===== config.mk =====
export PLATFORM = asap7
export DESIGN_NAME = obi_read_manager
export DESIGN_NICKNAME = d
export VERILOG_FILES = /design/src/rtl/obi_read_manager.sv
export SDC_FILE = /design/constraint.sdc
export NUM_CORES = 1
export LEC_CHECK = 0
export ABC_CLOCK_PERIOD_IN_PS = 1050
export BUFFER_PORTS_ARGS = -buffer_cell BUFx4_ASAP7_75t_R
export CORE_UTILIZATION = 55
export CORNER = TC
export CTS_CLUSTER_SIZE = 12
export DETAILED_ROUTE_END_ITERATION = 8
export PLACE_DENSITY = 0.87
export SETUP_SLACK_MARGIN = 30.0
export SYNTH_ARGS = -nofsm -noshare
export SYNTH_HDL_FRONTEND = slang
export SYNTH_SLANG_ARGS = --single-unit

===== constraint.sdc =====
# times in ps, capacitances in fF
create_clock -name clk_i -period 1050 [get_ports clk_i]
set_clock_uncertainty 5 [all_clocks]
set_input_delay 105 -clock clk_i [delete_from_list [all_inputs] [get_ports clk_i]]
set_output_delay 105 -clock clk_i [all_outputs]
set_load 0.5 [all_outputs]

===== src/rtl/obi_read_manager.sv =====
// OBI read manager: turns a (start address, word count) command into a train of
// word reads, keeps a bounded number in flight and streams the data back in order.
module obi_read_manager #(
  parameter int unsigned AddrWidth      = 32,
  parameter int unsigned DataWidth      = 32,
  parameter int unsigned LenWidth       = 16,
  parameter int unsigned MaxOutstanding = 4
) (
  input  logic                   clk_i,
  input  logic                   rst_i,
  input  logic                   cmd_valid_i,
  output logic                   cmd_ready_o,
  input  logic [AddrWidth-1:0]   cmd_addr_i,
  input  logic [LenWidth-1:0]    cmd_len_i,
  output logic                   obi_req_o,
  input  logic                   obi_gnt_i,
  output logic [AddrWidth-1:0]   obi_addr_o,
  output logic                   obi_we_o,
  output logic [DataWidth/8-1:0] obi_be_o,
  input  logic                   obi_rvalid_i,
  output logic                   obi_rready_o,
  input  logic [DataWidth-1:0]   obi_rdata_i,
  input  logic                   obi_err_i,
  output logic                   data_valid_o,
  input  logic                   data_ready_i,
  output logic [DataWidth-1:0]   data_o,
  output logic                   data_last_o,
  output logic                   data_err_o,
  output logic                   busy_o
);

  localparam int unsigned BeWidth  = DataWidth / 8;
  localparam int unsigned OffWidth = $clog2(BeWidth);
  localparam int unsigned PtrWidth = $clog2(MaxOutstanding);
  localparam int unsigned CntWidth = PtrWidth + 1;

  typedef enum logic [1:0] {IDLE, ISSUE, DRAIN} state_t;

  state_t                state;
  logic [LenWidth-1:0]   len_q;
  logic [LenWidth-1:0]   remaining;
  logic [LenWidth-1:0]   rsp_cnt;
  logic [CntWidth-1:0]   credit;
  logic [CntWidth-1:0]   credit_nxt;
  logic [CntWidth-1:0]   fifo_cnt;
  logic [PtrWidth-1:0]   wr_ptr;
  logic [PtrWidth-1:0]   rd_ptr;
  logic [DataWidth-1:0]  mem_data [MaxOutstanding];
  logic                  mem_err  [MaxOutstanding];
  logic                  mem_last [MaxOutstanding];
  logic                  grant;
  logic                  pop;
  logic                  push;
  logic                  can_issue;
  logic                  rsp_last;
  logic                  addr_lsb_unused;

  assign addr_lsb_unused = ^cmd_addr_i[OffWidth-1:0];

  assign obi_we_o = 1'b0;
  assign obi_be_o = '1;

  assign grant = obi_req_o & obi_gnt_i;
  assign pop   = data_valid_o & data_ready_i;
  // Responses outside a command belong to an abandoned burst and are dropped.
  assign push  = obi_rvalid_i & obi_rready_o & (state != IDLE);

  // Credit = granted reads whose beat has not yet left the output stream.
  assign credit_nxt = credit + CntWidth'(grant) - CntWidth'(pop);
  assign can_issue  = credit_nxt < CntWidth'(MaxOutstanding);
  assign rsp_last   = (rsp_cnt == len_q - LenWidth'(1));

  assign data_valid_o = (fifo_cnt != '0);
  assign data_o       = data_valid_o ? mem_data[rd_ptr] : '0;
  assign data_err_o   = data_valid_o & mem_err[rd_ptr];
  assign data_last_o  = data_valid_o & mem_last[rd_ptr];

  // Command FSM with registered handshake outputs.
  always_ff @(posedge clk_i) begin
    if (rst_i) begin
      state        <= IDLE;
      cmd_ready_o  <= 1'b0;
      obi_req_o    <= 1'b0;
      obi_addr_o   <= '0;
      obi_rready_o <= 1'b0;
      busy_o       <= 1'b0;
      len_q        <= '0;
      remaining    <= '0;
      rsp_cnt      <= '0;
      credit       <= '0;
    end else begin
      obi_rready_o <= 1'b1;
      credit       <= credit_nxt;
      if (push) begin
        rsp_cnt <= rsp_cnt + LenWidth'(1);
      end
      case (state)
        IDLE: begin
          cmd_ready_o <= 1'b1;
          if (cmd_valid_i && cmd_ready_o && (cmd_len_i != '0)) begin
            state       <= ISSUE;
            cmd_ready_o <= 1'b0;
            busy_o      <= 1'b1;
            obi_req_o   <= 1'b1;
            obi_addr_o  <= {cmd_addr_i[AddrWidth-1:OffWidth], OffWidth'(0)};
            len_q       <= cmd_len_i;
            remaining   <= cmd_len_i;
            rsp_cnt     <= '0;
          end
        end
        ISSUE: begin
          // A raised request is only ever lowered by its grant.
          if (grant) begin
            obi_addr_o <= obi_addr_o + AddrWidth'(BeWidth);
            remaining  <= remaining - LenWidth'(1);
            if (remaining == LenWidth'(1)) begin
              obi_req_o <= 1'b0;
              state     <= DRAIN;
            end else begin
              obi_req_o <= can_issue;
            end
          end else if (!obi_req_o) begin
            obi_req_o <= can_issue;
          end
        end
        DRAIN: begin
          if (pop && data_last_o) begin
            state       <= IDLE;
            busy_o      <= 1'b0;
            cmd_ready_o <= 1'b1;
          end
        end
        default: state <= IDLE;
      endcase
    end
  end

  // Response FIFO pointers; sized so the credit limit can never overflow it.
  always_ff @(posedge clk_i) begin
    if (rst_i) begin
      wr_ptr   <= '0;
      rd_ptr   <= '0;
      fifo_cnt <= '0;
    end else begin
      if (push) wr_ptr <= wr_ptr + PtrWidth'(1);
      if (pop)  rd_ptr <= rd_ptr + PtrWidth'(1);
      fifo_cnt <= fifo_cnt + CntWidth'(push) - CntWidth'(pop);
    end
  end

  always_ff @(posedge clk_i) begin
    if (push) begin
      mem_data[wr_ptr] <= obi_rdata_i;
      mem_err[wr_ptr]  <= obi_err_i;
      mem_last[wr_ptr] <= rsp_last;
    end
  end

endmodule

==> impl_metrics.json, run 1 <==
{
  "die_w_um": 19.7,
  "min-delay-path-class": "input pin to flop",
  "cts.sinks": 232,
  "synth_area_um2": 172,
  "wire_per_inst_um": 2.00,
  "nets": 1571,
  "dr_total_vias": 12200,
  "synth_comb_area_leader": "compound AO/OA/AOI/OAI gates",
  "htree_num_levels": 1,
  "yosys.area_share.adder": 0.00237,
  "synth_xor_area_frac": 0.0372,
  "synth_ff_type": "DFFHQNx1",
  "hold_depth": 2,
  "start_util": 0.556,
  "end_kind": "output pin",
  "ys_async_sr_fraction": 0,
  "r2r-end": "obi_addr_o[30]",
  "reg2reg_depth": 7,
  "grt_pass1_wl_um": 5290,
  "r2r_setup_slack_ps": 492,
  "synthSimpleGateAreaFrac": 0.230,
  "io_pins": 163,
  "cpMaxStageDelayCell": "DFFHQNx3",
  "clock_latency_ps": 98,
  "ant_nets": 0,
  "power_density_nw_per_um2": 5110,
  "power_leakage_nw": 173,
  "via_per_inst": 7.48,
  "dieArea_um2": 388,
  "drt_iter0_drc": 317,
  "cts_tree": "done",
  "crit_type": "flop to output pin",
  "period_share": 0.546,
  "gp_congestion": 0.551,
  "instances_no_fill": 1625,
  "rsz0062_at_grt": "false",
  "reg2reg_from": "state[0]",
  "antennaDiodeCount": 0,
  "drtPass1Iterations": 4,
  "power_mw": 0.981,
  "syn_to_final_growth_pct": 11.4,
  "cp-start-kind": "flop",
  "synth_seq_cells": 232,
  "overflow": 0,
  "max_freq_ghz": 1.74,
  "utilization": 0.619,
  "routed_wl_um": 3260,
  "clockRootBuffer": "BUFx4",
  "drt-m2-wl_um": 1200,
  "setup_viol": 0,
  "slew_headroom": 0.230,
  "setup_tns_ps": 0,
  "ir_drop_uv": 2330,
  "status": "completed",
  "first_global_vias": 11500,
  "cts_resized": 0,
  "synth_top_cell_area_share": 0.393,
  "worstPathArrival_ps": 463,
  "m4_length_um": 366,
  "core_um2": 310,
  "drive_above_1_share": 0.310,
  "rows": 65,
  "hold_viol_final": 0,
  "cap_violations": 0,
  "numCtsBuffers": 28,
  "die_y_um": 19.7,
  "synth.distinct_cells": 32,
  "crit_chain": "BUFx6f > BUFx24 > OA211x2 > OA21x2 > BUFx4",
  "synth-seq-area-share": 0.393,
  "drc_errors": 0,
  "fin_crit_ps": 573,
  "wl_m3_um": 1570,
  "postCtsSetupRepairBufs": 0,
  "syn_area_per_cell_um2": 0.124,
  "cp_top_family": "buffers and inverters",
  "dpl.cell_count": 1581,
  "synth_compound_area_frac": 0.260,
  "ys_top_cells_by_area": "DFFHQNx1, AO21x1, NOR2x1, OA211x2, NAND2x1",
  "yosysTopAreaCell": "DFFHQNx1",
  "worstMarginPinSlew_ps": 247,
  "crit_buf_inv": 3,
  "yosysMostFrequentCell": "DFFHQNx1",
  "critPathMaxFanout": 72,
  "port_buffers": 153,
  "cts_hold_buf": 0,
  "dp_hpwl_um": 2120,
  "grt_max_degree": 125,
  "cp.required_ps": 940,
  "clockBufferDepth": 3,
  "yosys_warnings": 1,
  "synth_common_cells": "DFFHQNx1, AO21x1, NOR2x1",
  "min_from": "obi_rdata_i[26]",
  "path_depth": 5,
  "crit_path_end": "data_o[4]",
  "grt_use_total": 0.100,
  "hold_slack_ps": 32.3,
  "max_stage_delay_ps": 89,
  "clk_pin_slew_ps": 15,
  "slew_violations": 0,
  "synth_cells": 1385
}
cell families (layout without fill, tap and decap cells):
| family | Yosys count | count (layout) |
|---|---|---|
| compound gates | 435 | 435 |
| xor+xnor | 40 | 40 |
| fa+ha+maj | 2 | 2 |
| buf+inv | 234 | 339 |
| flops | 232 | 232 |
| other cells | 2 | 7 |
| simple gates | 440 | 440 |
where the power goes:
part           internal, mW  switching (mW)
logic                 0.247           0.150
registers             0.347          0.0426
clock network         0.106          0.0877
total                 0.700           0.280
cell type report:
class                           instances  area [um2]
Fill cell                            1544         118
Multi-Input combinational cell        917        91.3
Sequential cell                       232        67.7
Timing Repair Buffer                  165        17.1
Clock buffer                           43        6.09
Inverter                              131        5.73
Tap cell                              130        3.79
Tie cell                                7       0.306
metal layers:
metal  track usage  part of all wire
M4          0.0263              0.11
M3           0.206              0.48
M5          0.0229             0.036
M6               0                 0
M2           0.230              0.37
M7               0                 0
cell usage in the layout, fill, tap and decap left out, types with 2 or more instances in the layout:
cell type  instances
AO22x1             4
NOR2x1           152
BUFx4            156
OR3x1             30
AND2x2            32
OR2x2             16
INVx1            131
NOR3x1             2
TIELOx1            3
BUFx3             10
XOR2x2            17
AO221x1            7
OA211x2          110
OAI21x1           19
OR4x1             19
DFFHQNx1         231
BUFx4f             2
OA21x2            56
AOI21x1           24
AND4x1             9
AO21x1           196
TIEHIx1            4
AO32x1            12
XNOR2x2           23
AND3x1            37
AOI211x1           4
FAx1               2
BUFx2             11
BUFx8             26
OR5x1              8
OAI22x1            2
NAND2x1          125
AND5x1             9
worst min-delay path by stage:
stage / slack (ps) / to
6_report: 32 / mem_data[1][26]
5_1_grt: 26 / mem_data[3][3]
4_1_cts: 29 / mem_data[1][26]
3_5_place_dp: 60 / obi_addr_o[15]
3_3_place_gp: 61 / obi_addr_o[15]
2_1_floorplan: 57 / obi_addr_o[15]
through the flow:
step / area (um2) / setup WS (ps)
after global placement: 185 / 502
final: 192 / 477
after floorplan: 173 / 669
after detailed placement: 185 / 502
after global routing: 192 / 454
after CTS: 192 / 476
state kept, by name (all words and copies together) (netlist names), named ones only:
name,flops
obi_addr_o,30
fifo_cnt,3
mem_last,4
rd_ptr,2
obi_req_o,1
mem_data,128
obi_rready_o,1
rsp_cnt,16
remaining,16
mem_err,4
busy_o,1
wr_ptr,2
credit,3
state,2
cmd_ready_o,1
len_q,16
Power figures use the tool's default switching activity.
==> run 2, diff against run 1 <==
--- a/config.mk
+++ b/config.mk
@@ -5,9 +5,9 @@
 export SDC_FILE = /design/constraint.sdc
 export NUM_CORES = 1
 export LEC_CHECK = 0
-export ABC_CLOCK_PERIOD_IN_PS = 1050
+export ABC_CLOCK_PERIOD_IN_PS = 510
 export BUFFER_PORTS_ARGS = -buffer_cell BUFx4_ASAP7_75t_R
-export CORE_UTILIZATION = 55
+export CORE_UTILIZATION = 53
 export CORNER = TC
 export CTS_CLUSTER_SIZE = 12
 export DETAILED_ROUTE_END_ITERATION = 8
==> constraint.sdc (replaced) <==
# times in ps, capacitances in fF
create_clock -name clk_i -period 510 [get_ports clk_i]
set_clock_uncertainty 5 [all_clocks]
set_input_delay 51 -clock clk_i [delete_from_list [all_inputs] [get_ports clk_i]]
set_output_delay 51 -clock clk_i [all_outputs]
set_load 0.5 [all_outputs]
==> impl_metrics.json, run 2 (synthesized netlist as in run 1, its figures left out) <==
{
  "status": "completed",
  "hold_slack_ps": 4.92,
  "dp_worst_setup_slack_ps": 121,
  "drt_iter0_drc": 298,
  "start_util": 0.538,
  "instances_no_fill": 1764,
  "drt-m2-wl_um": 1250,
  "dr_total_vias": 12800,
  "seq_power_share": 0.380,
  "p_comb_frac": 0.396,
  "drtPass1Iterations": 4,
  "fill_cells": 1532,
  "worstMarginPinSlew_ps": 234,
  "grt_use_total": 0.101,
  "grt_max_degree": 59,
  "r2r_setup_slack_ps": 114,
  "min-delay-path-class": "input pin to flop",
  "period_share": 0.887,
  "wl_m3_um": 1720,
  "htree_num_levels": 1,
  "first_global_vias": 11900,
  "core_um2": 320,
  "reg2reg_from": "obi_addr_o[5]",
  "r2r-end": "obi_addr_o[28]",
  "power_leakage_nw": 187,
  "syn_to_final_growth_pct": 18.1,
  "intPower_mw": 1.51,
  "cts_tree": "done",
  "gp_congestion": 0.561,
  "dr.max_layer_used": "M6",
  "clockRootBuffer": "BUFx4",
  "end_kind": "output pin",
  "critPathMaxFanout": 58,
  "clockBufferDepth": 3,
  "dieArea_um2": 401,
  "layout_common_cells": "DFFHQNx1, AO21x1, BUFx4",
  "numCtsBuffers": 28,
  "drc_errors": 0,
  "reg2reg_depth": 7,
  "grt_pass1_wl_um": 5550,
  "ant_nets": 0,
  "pwr-share-clk": 0.224,
  "fin_area_um2": 203,
  "wire_per_inst_um": 1.97,
  "power_density_nw_per_um2": 10400,
  "dp_hpwl_um": 2230,
  "switching_share": 0.284,
  "cts.sinks": 232,
  "cap_violations": 0,
  "antennaDiodeCount": 0,
  "clock_latency_ps": 100,
  "dpl.cell_count": 1594,
  "cp-start-kind": "flop",
  "drive_above_1_share": 0.368,
  "switchingPower_mw": 0.599,
  "max_freq_ghz": 2.21,
  "nets": 1699,
  "utilization": 0.635,
  "cp.required_ps": 454,
  "reg.largest.list": "mem_data x128, obi_addr_o x30",
  "crit_path_end": "data_o[7]",
  "rows": 66,
  "largest-register": "mem_data",
  "overflow": 0,
  "m4_length_um": 393,
  "die_y_um": 20.0,
  "hold_viol_final": 0,
  "ir_drop_uv": 3950,
  "slew_violations": 0,
  "io_pins": 163,
  "crit_type": "flop to output pin",
  "power_mw": 2.11,
  "slew_headroom": 0.270,
  "largest_reg_flops": 128,
  "placed_area_um2": 187,
  "rsz0062_at_grt": "false",
  "routed_wl_um": 3470,
  "setup_viol": 0,
  "port_buffers": 153,
  "setup_slack_ps": 57.6,
  "worstPathArrival_ps": 396,
  "final_common_cell": "DFFHQNx1",
  "clk_pin_slew_ps": 17,
  "via_per_inst": 7.27,
  "fin_crit_ps": 452,
  "die_w_um": 20.0,
  "setup_tns_ps": 0
}
## run 2: critical path: stages (launching register included)
cell and delay [ps]:
DFFHQNx3 104, BUFx10 52, OA211x2 56, OA21x2 26, BUFx4 25
## run 2: cell type report
type                       count  area (um2)  area share
multi-input combinational    917        91.3       0.449
sequential                   232        67.7       0.333
timing repair buffer         293        26.9       0.132
clock buffer                  52        7.73      0.0380
inverter                     131        5.73      0.0282
tap                          132        3.85      0.0189
tie                            7       0.306     0.00150
## run 2: worst min path at each step
stage	start	to	slack (ps)	cells after the start
after floorplan	obi_rdata_i[25]	mem_data[0][25]	54	1
after global placement	obi_addr_o[15]	obi_addr_o[15]	60	1
after detailed placement	obi_addr_o[17]	obi_addr_o[17]	62	1
after CTS	cmd_addr_i[15]	obi_addr_o[15]	0.4	4
after global routing	cmd_len_i[4]	len_q[4]	0.05	3
final	cmd_valid_i	cmd_ready_o	5	4
## run 2: power groups by stage
stage          Clock, mW  Sequential (mW)  Combinational [mW]
3_5_place_dp           0            0.823               0.818
3_3_place_gp           0            0.821               0.809
6_report           0.473            0.804               0.836
2_1_floorplan          0            0.808               0.628
4_1_cts            0.477            0.806               0.834
5_1_grt            0.496            0.809               0.877
## run 2: routing by layer
| layer | vias up | GRT usage |
|---|---|---|
| M7 | - | 0 |
| M6 | 0 | 0 |
| M5 | 4 | 0.0200 |
| M4 | 118 | 0.0251 |
| M3 | 773 | 0.211 |
| M2 | 6783 | 0.232 |
| M1 | 5150 | - |
## run 2: repair_timing
action | CTS | global route
setup buffers | 0 | 1
setup endpoints to repair | 0 | 13
hold endpoints to repair | 178 | 14
hold buffers | 103 | 14
resized for setup | 0 | 0
